--- config.mk ---
export PLATFORM = asap7
export DESIGN_NAME = param_mdu_flat
export DESIGN_NICKNAME = d
export VERILOG_FILES = /design/src/rtl/param_mdu_if.sv /design/src/rtl/param_mdu.sv /design/src/flat_wrapper.sv
export SDC_FILE = /design/constraint.sdc
export NUM_CORES = 2
export LEC_CHECK = 0
export ABC_CLOCK_PERIOD_IN_PS = 1130
export BUFFER_PORTS_ARGS = -buffer_cell BUFx2_ASAP7_75t_R
export CORE_MARGIN = 1
export CORE_UTILIZATION = 59
export CORNER = BC
export DETAILED_ROUTE_END_ITERATION = 7
export PLACE_DENSITY = 0.85
export SYNTH_ARGS = -nofsm -noshare
export SYNTH_HDL_FRONTEND = slang
export SYNTH_SLANG_ARGS = --single-unit
--- constraint.sdc ---
# times in ps, capacitances in fF
create_clock -name clk -period 1130 [get_ports clk]
set_clock_uncertainty 15 [all_clocks]
set_input_delay 169.5 -clock clk [delete_from_list [all_inputs] [get_ports clk]]
set_output_delay 169.5 -clock clk [all_outputs]
set_load 2 [all_outputs]
--- src/rtl/param_mdu_if.sv ---
// -----------------------------------------------------------------------------
// param_mdu_if
//   Bundles the request/response signals of the multiply/divide unit.
//
//   Handshake: start is the request valid and !busy is the ready. A request
//   transfers on a rising clk edge where start=1, busy=0 and cancel=0; op,
//   in_a and in_b are sampled on that same edge. cancel is a flush: it blocks
//   a transfer and aborts an operation already in flight.
//
//   Signals
//     start   requester -> unit  request valid
//     op      requester -> unit  operation code (4 bits)
//     in_a    requester -> unit  operand A (dividend / MTHI / MTLO source)
//     in_b    requester -> unit  operand B (divisor)
//     cancel  requester -> unit  flush
//     busy    unit -> requester  multi-cycle operation in flight
//     done    unit -> requester  one-cycle pulse: HI/LO show a new result
//     hi, lo  unit -> requester  architectural HI/LO registers
// -----------------------------------------------------------------------------
interface param_mdu_if #(
  parameter int WIDTH = 32
);
  logic             start;
  logic [3:0]       op;
  logic [WIDTH-1:0] in_a;
  logic [WIDTH-1:0] in_b;
  logic             cancel;
  logic             busy;
  logic             done;
  logic [WIDTH-1:0] hi;
  logic [WIDTH-1:0] lo;

  modport master (
    output start, op, in_a, in_b, cancel,
    input  busy, done, hi, lo
  );

  modport slave (
    input  start, op, in_a, in_b, cancel,
    output busy, done, hi, lo
  );
endinterface

--- src/rtl/param_mdu.sv ---
// -----------------------------------------------------------------------------
// param_mdu
//   Multiply/divide unit with architectural HI/LO registers.
//     MULT/MULTU : {HI,LO} = A * B after MUL_LAT cycles
//     DIV/DIVU   : restoring divider on magnitudes, WIDTH cycles + 1 fix-up
//                  cycle; LO = quotient, HI = remainder
//     MTHI/MTLO  : single-edge write of in_a, no busy, no done
//     MADD(U)/MSUB(U) : {HI,LO} +/- A * B, only when PARAM_MDU_MACC_EN is
//                  defined; otherwise those codes are no-ops.
//
//   Parameters
//     WIDTH    operand and HI/LO width (8..64)
//     MUL_LAT  multiply latency in cycles (1..15)
//
//   Ports
//     clk        rising-edge clock
//     reset      asynchronous active-low reset
//     bus        param_mdu_if slave modport (request/response signals)
//     dbg_state  current FSM state (IDLE=0, MUL=1, DIV=2, FIX=3)
//
//   Configuration macro: PARAM_MDU_MACC_EN enables the accumulate ops.
// -----------------------------------------------------------------------------
module param_mdu #(
  parameter int WIDTH   = 32,
  parameter int MUL_LAT = 5
) (
  input  logic        clk,
  input  logic        reset,
  param_mdu_if.slave  bus,
  output logic [1:0]  dbg_state
);

  localparam logic [3:0] OP_MULT  = 4'd1;
  localparam logic [3:0] OP_MULTU = 4'd2;
  localparam logic [3:0] OP_DIV   = 4'd3;
  localparam logic [3:0] OP_DIVU  = 4'd4;
  localparam logic [3:0] OP_MTHI  = 4'd7;
  localparam logic [3:0] OP_MTLO  = 4'd8;
  localparam logic [3:0] OP_MADD  = 4'd9;
  localparam logic [3:0] OP_MADDU = 4'd10;
  localparam logic [3:0] OP_MSUB  = 4'd11;
  localparam logic [3:0] OP_MSUBU = 4'd12;

  // Wide enough for WIDTH-1 (max 63) and MUL_LAT-1 (max 14).
  localparam int CW = 7;

  typedef enum logic [1:0] {
    S_IDLE = 2'd0,
    S_MUL  = 2'd1,
    S_DIV  = 2'd2,
    S_FIX  = 2'd3
  } state_t;

  function automatic logic is_mul_op(input logic [3:0] o);
    logic r;
    r = (o == OP_MULT) || (o == OP_MULTU);
`ifdef PARAM_MDU_MACC_EN
    r = r || (o == OP_MADD) || (o == OP_MADDU) ||
         (o == OP_MSUB) || (o == OP_MSUBU);
`endif
    return r;
  endfunction

  function automatic logic is_div_op(input logic [3:0] o);
    return (o == OP_DIV) || (o == OP_DIVU);
  endfunction

  // ---------------------------------------------------------------------------
  // State
  // ---------------------------------------------------------------------------
  state_t             state_q, state_d;
  logic [CW-1:0]      cnt_q;
  logic [3:0]         op_q;
  logic [WIDTH-1:0]   a_q, b_q;     // raw operands, held for the whole op
  logic [WIDTH-1:0]   bmag_q;       // divisor magnitude
  logic [WIDTH-1:0]   quo_q;        // dividend shifts out, quotient shifts in
  logic [WIDTH-1:0]   rem_q;        // partial remainder (always < bmag_q)
  logic [WIDTH-1:0]   hi_q, lo_q;
  logic               done_q;

  // ---------------------------------------------------------------------------
  // FSM control
  // ---------------------------------------------------------------------------
  logic accept;      // any request transfers this edge
  logic start_mul;
  logic start_div;
  logic mul_fin;     // multiply result written this edge
  logic div_step;    // one quotient bit produced this edge
  logic fix_fin;     // divide result written this edge

  always_comb begin
    state_d   = state_q;
    accept    = 1'b0;
    start_mul = 1'b0;
    start_div = 1'b0;
    mul_fin   = 1'b0;
    div_step  = 1'b0;
    fix_fin   = 1'b0;

    case (state_q)
      S_IDLE: begin
        accept = bus.start && !bus.cancel;
        if (accept && is_mul_op(bus.op)) begin
          start_mul = 1'b1;
          state_d   = S_MUL;
        end else if (accept && is_div_op(bus.op)) begin
          start_div = 1'b1;
          state_d   = S_DIV;
        end
      end
      S_MUL: begin
        // cancel beats completion on the same edge
        if (bus.cancel) begin
          state_d = S_IDLE;
        end else if (cnt_q == '0) begin
          mul_fin = 1'b1;
          state_d = S_IDLE;
        end
      end
      S_DIV: begin
        if (bus.cancel) begin
          state_d = S_IDLE;
        end else begin
          div_step = 1'b1;
          if (cnt_q == '0) state_d = S_FIX;
        end
      end
      S_FIX: begin
        state_d = S_IDLE;
        if (!bus.cancel) fix_fin = 1'b1;
      end
      default: state_d = S_IDLE;
    endcase
  end

  // ---------------------------------------------------------------------------
  // Operand magnitudes for the divider (only DIV treats operands as signed)
  // ---------------------------------------------------------------------------
  logic             in_signed_div;
  logic [WIDTH-1:0] abs_a_in, abs_b_in;

  always_comb begin
    in_signed_div = (bus.op == OP_DIV);
    abs_a_in = (in_signed_div && bus.in_a[WIDTH-1]) ? -bus.in_a : bus.in_a;
    abs_b_in = (in_signed_div && bus.in_b[WIDTH-1]) ? -bus.in_b : bus.in_b;
  end

  // ---------------------------------------------------------------------------
  // Multiply datapath: extend both operands to 2*WIDTH so one multiplier
  // serves signed and unsigned; the low 2*WIDTH bits are exact in both cases.
  // ---------------------------------------------------------------------------
  logic               mul_signed;
  logic [2*WIDTH-1:0] ext_a, ext_b, prod, mul_res;

  always_comb begin
    mul_signed = (op_q == OP_MULT) || (op_q == OP_MADD) || (op_q == OP_MSUB);
    ext_a = mul_signed ? {{WIDTH{a_q[WIDTH-1]}}, a_q} : {{WIDTH{1'b0}}, a_q};
    ext_b = mul_signed ? {{WIDTH{b_q[WIDTH-1]}}, b_q} : {{WIDTH{1'b0}}, b_q};
    prod  = ext_a * ext_b;
  end

  always_comb begin
    mul_res = prod;
`ifdef PARAM_MDU_MACC_EN
    // accumulate against HI/LO as they stand at completion
    if ((op_q == OP_MADD) || (op_q == OP_MADDU)) begin
      mul_res = {hi_q, lo_q} + prod;
    end else if ((op_q == OP_MSUB) || (op_q == OP_MSUBU)) begin
      mul_res = {hi_q, lo_q} - prod;
    end
`endif
  end

  // ---------------------------------------------------------------------------
  // Divide datapath: one restoring step per cycle. The shifted remainder needs
  // one extra bit; when it is >= divisor the low WIDTH bits of the difference
  // are exact because the new remainder is below the divisor.
  // ---------------------------------------------------------------------------
  logic [WIDTH:0]   rem_sh;
  logic [WIDTH-1:0] sub;
  logic             ge;

  always_comb begin
    rem_sh = {rem_q, quo_q[WIDTH-1]};
    sub    = rem_sh[WIDTH-1:0] - bmag_q;
    ge     = (rem_sh >= {1'b0, bmag_q});
  end

  // Sign fix-up. MIN / -1 needs no special case: the quotient magnitude
  // 2^(WIDTH-1) negates back to MIN and the remainder is zero.
  logic             div_signed, q_neg, r_neg;
  logic [WIDTH-1:0] div_hi, div_lo;

  always_comb begin
    div_signed = (op_q == OP_DIV);
    q_neg      = div_signed && (a_q[WIDTH-1] ^ b_q[WIDTH-1]);
    r_neg      = div_signed && a_q[WIDTH-1];
    if (b_q == '0) begin
      div_lo = '1;
      div_hi = a_q;
    end else begin
      div_lo = q_neg ? -quo_q : quo_q;
      div_hi = r_neg ? -rem_q : rem_q;
    end
  end

  // ---------------------------------------------------------------------------
  // Sequential state
  // ---------------------------------------------------------------------------
  always_ff @(posedge clk or negedge reset) begin
    if (!reset) begin
      state_q <= S_IDLE;
      cnt_q   <= '0;
      op_q    <= '0;
      a_q     <= '0;
      b_q     <= '0;
      bmag_q  <= '0;
      quo_q   <= '0;
      rem_q   <= '0;
      hi_q    <= '0;
      lo_q    <= '0;
      done_q  <= 1'b0;
    end else begin
      state_q <= state_d;
      done_q  <= mul_fin || fix_fin;

      if (start_mul || start_div) begin
        op_q   <= bus.op;
        a_q    <= bus.in_a;
        b_q    <= bus.in_b;
        bmag_q <= abs_b_in;
        quo_q  <= abs_a_in;
        rem_q  <= '0;
        cnt_q  <= start_div ? CW'(WIDTH - 1) : CW'(MUL_LAT - 1);
      end else if ((state_q == S_MUL || state_q == S_DIV) && cnt_q != '0) begin
        cnt_q <= cnt_q - 1'b1;
      end

      if (accept && bus.op == OP_MTHI) hi_q <= bus.in_a;
      if (accept && bus.op == OP_MTLO) lo_q <= bus.in_a;

      if (div_step) begin
        quo_q <= {quo_q[WIDTH-2:0], ge};
        rem_q <= ge ? sub : rem_sh[WIDTH-1:0];
      end

      if (mul_fin) begin
        hi_q <= mul_res[2*WIDTH-1:WIDTH];
        lo_q <= mul_res[WIDTH-1:0];
      end

      if (fix_fin) begin
        hi_q <= div_hi;
        lo_q <= div_lo;
      end
    end
  end

  // ---------------------------------------------------------------------------
  // Outputs
  // ---------------------------------------------------------------------------
  assign bus.busy  = (state_q != S_IDLE);
  assign bus.done  = done_q;
  assign bus.hi    = hi_q;
  assign bus.lo    = lo_q;
  assign dbg_state = state_q;

endmodule

--- src/flat_wrapper.sv ---
// flat-port wrapper written by rule: the top's interface ports become plain ports
module param_mdu_flat 
#(
  parameter int WIDTH   = 32,
  parameter int MUL_LAT = 5
)
  (clk, reset, dbg_state, bus_start, bus_op, bus_in_a, bus_in_b, bus_cancel, bus_busy, bus_done, bus_hi, bus_lo);
  param_mdu_if #(.WIDTH(WIDTH)) bus_i ();
  input  logic clk;
  input  logic reset;
  output logic [1:0] dbg_state;
  input wire logic [$bits(bus_i.start)-1:0] bus_start;
  input wire logic [$bits(bus_i.op)-1:0] bus_op;
  input wire logic [$bits(bus_i.in_a)-1:0] bus_in_a;
  input wire logic [$bits(bus_i.in_b)-1:0] bus_in_b;
  input wire logic [$bits(bus_i.cancel)-1:0] bus_cancel;
  output wire logic [$bits(bus_i.busy)-1:0] bus_busy;
  output wire logic [$bits(bus_i.done)-1:0] bus_done;
  output wire logic [$bits(bus_i.hi)-1:0] bus_hi;
  output wire logic [$bits(bus_i.lo)-1:0] bus_lo;
  assign bus_i.start = bus_start;
  assign bus_i.op = bus_op;
  assign bus_i.in_a = bus_in_a;
  assign bus_i.in_b = bus_in_b;
  assign bus_i.cancel = bus_cancel;
  assign bus_busy = bus_i.busy;
  assign bus_done = bus_i.done;
  assign bus_hi = bus_i.hi;
  assign bus_lo = bus_i.lo;
  param_mdu #(.WIDTH(WIDTH), .MUL_LAT(MUL_LAT)) u_core (.clk(clk), .reset(reset), .bus(bus_i), .dbg_state(dbg_state));
endmodule
==> run_results.csv <==
group,metric,value,unit
outcome,outcome,"completed",
route,num_vias,67100,
placement,dp_cells,8624,
yosys,yosys.area_share.simple,0.201,
critical_path,path_max_fanout,41,
timing,grt_setup_unrepaired,"no",
timing,fin_crit,1093,ps
cts,cts.repair.resized,0,
layout,syn_to_final_growth,2.20,%
yosys,synthDistinctLibCells,44,
critical_path,start_kind,"flip-flop",
route,drc_errors,0,
critical_path,worstPathRequired,1171,ps
cts,path_clk_slew,13,ps
floorplan,core_region_area,1540,um^2
cts,ctsRootBufferMaster,"BUFx8",
yosys,synth-compound-area-share,0.0981,
timing,max_freq,0.915,GHz
route,first_pass_iters,5,
placement,placed_cell_area,924,um^2
critical_path,cp_slowest_stage_delay,129,ps
flow_run,cap_violations,0,
layout,fillers,7104,
yosys,synth_xor_area_frac,0.152,
yosys,ys.flop_type,"DFFASRHQNx1",
floorplan,rows,145,
timing,hold_viol,0,
cts,htreeDepth,1,
yosys,netlist_area,911,um^2
min_path,hold_class,"flip-flop to flip-flop",
timing,slew_violations,0,
timing,finalSetupViolCount,0,
critical_path,arrival,1134,ps
floorplan,die_y,41.3,um
critical_path,path_common_cell,"FAx1",
timing,setup_tns,0,ps
critical_path,r2r_cells,32,
placement,routabilityCongestion,0.694,
grt,grt_pass1_vias,64300,
yosys,synthAdderAreaFrac,0.303,
floorplan,num_io_pins,140,
layout,num-nets-final,9568,
yosys,synth_comb_area_leader,"adder cells",
timing,worst_pin_slew,291,ps
layout,finalInstanceArea,931,um^2
critical_path,crit_path_start,"u_core.op_q[0]",
layout,final_cell_mix,"INVx1 (2320), FAx1 (1217), NOR2x1 (1092)",
layout,mostFrequentLayoutCell,"INVx1",
cts,postCtsHoldBufs,0,
yosys,async_reset_ff_frac,1.00,
placement,port-buffer-count,139,
cts,cts_tree,"done",
cts,clk_path_buf_depth,3,
critical_path,cp-endpoint,"u_core.bus.hi[31]",
cts,clkSinkCount,237,
grt,grt_max_degree,105,
route,dr.first_iter.drc_count,1842,
critical_path,r2r-end,"u_core.bus.hi[31]",
floorplan,fp.dieArea,1700,um^2
timing,fin_crit_sh,0.968,
cts,clock_latency,73,ps
route,ant_nets,0,
layout,antenna_cells,0,
critical_path,timing.rr.start,"u_core.op_q[0]",
layout,final_cells,8651,
placement,hpwl,20.2,mm
route,routed_wirelength,24.2,mm
yosys,yosys_warnings,1,
yosys,synth-seq-cells,237,
grt,grt_usage,0.171,
critical_path,worst_path_max_delay_cell,"FAx1",
layout,drive_gt1_frac,0.240,
grt,grt_pass1_wl,36.4,mm
floorplan,die_w,41.3,um
yosys,seq_area_frac_synth,0.0986,
route,drt-vias-per-instance,7.76,
cts,cts_setup_buffers,0,
yosys,synth_area_per_cell,0.111,um^2
route,wl_per_cell,2.80,um
timing,max_slew_margin,0.0895,
critical_path,end_kind,"flip-flop",
critical_path,r2r_slack,37,ps
floorplan,start_util,0.593,
critical_path,criticalPathCategory,"flip-flop to flip-flop",
yosys,synth_cells,8188,
grt,overflow,0,
cts,cts_buffers,16,
worst min-delay path by stage:
stage / start / end / slack [ps] / cells past startpoint
after floorplan: u_core.bus.hi[14] / u_core.bus.hi[14] / 22 / 1
after global placement: u_core.bus.lo[22] / u_core.bus.lo[22] / 23 / 1
after detailed placement: u_core.bus.lo[22] / u_core.bus.lo[22] / 23 / 1
after CTS: u_core.bus.lo[22] / u_core.bus.lo[22] / 23 / 1
after global routing: u_core.bus.lo[13] / u_core.bus.lo[13] / 24 / 1
final: u_core.bus.lo[19] / u_core.bus.lo[19] / 23 / 1
critical path: cells and delay by family, from the launching register on:
family,cells,cell delay (ps)
fa+ha+maj,12,494
compound gates,5,110
xor+xnor,6,193
flops,1,51
buf+inv,7,146
simple gates,2,43
cell type report:
class / instances / area (um^2) / area share
multi-input combinational: 5179 / 687 / 0.738
inverter: 2322 / 102 / 0.109
sequential: 237 / 89.8 / 0.0965
timing repair buffer: 286 / 25.1 / 0.0269
tap: 363 / 10.6 / 0.0114
tie: 237 / 10.4 / 0.0111
clock buffer: 20 / 5.25 / 0.00564
clock inverter: 7 / 1.40 / 0.00150
synth_stat cells (all sizes together), types with 8 or more instances:
library cell	n	area share
INV	2322	0.11
FA	1217	0.27
NOR2	1092	0.10
XNOR2	605	0.11
BUF	449	0.036
AO21	321	0.031
XOR2	257	0.045
DFFASRHQN	237	0.099
OR2	214	0.021
MAJ	211	0.030
OR3	205	0.020
AND3	184	0.018
NAND2	151	0.015
AND2	146	0.014
OA21	146	0.016
OAI21	137	0.018
OA211	54	0.0069
AO221	42	0.0067
AO32	31	0.0040
AOI21	29	0.0037
AND4	22	0.0025
OR4	18	0.0021
AO22	13	0.0019
OAI22	13	0.0021
AND5	12	0.0015
NAND3	8	0.0014
OA222	8	0.0015
OR5	8	0.0010
routing by layer:
metal	vias up	GRT usage	routed length, um
M3	7566	0.363	12400
M6	6	0.00435	83
M5	39	0.0574	1440
M2	37400	0.349	5560
M1	21200	-	-
M7	-	0.000680	10
M4	921	0.0628	4770
registers in the layout, indices dropped and copies added, names as in the netlist, 7 cells and up:
| signal | flops |
|---|---|
| u_core.rem_q | 32 |
| u_core.cnt_q | 7 |
| u_core.bmag_q | 32 |
| u_core.bus.lo | 32 |
| u_core.quo_q | 32 |
| u_core.b_q | 31 |
| u_core.a_q | 32 |
| u_core.bus.hi | 32 |
logic make-up after synthesis:
group	count (synthesis)
xor+xnor	862
buf+inv	2771
fa+ha+maj	1428
simple gates	2064
compound gates	825
flops	237
other cells	1
stage by stage:
step / hold WS (ps) / util / setup slack, ps
global route: 24.1 / 0.606 / 6.97
CTS: 23.3 / 0.606 / 51.9
finish: 23.2 / 0.606 / 36.7
detailed placement: 23.2 / 0.601 / 58.1
floorplan: 21.9 / - / 1.17
global placement: 22.9 / 0.601 / 72.6
Power is left out: the tool's default activity adds up to more than one toggle a clock period on the data nets, which glitch-free logic cannot reach.
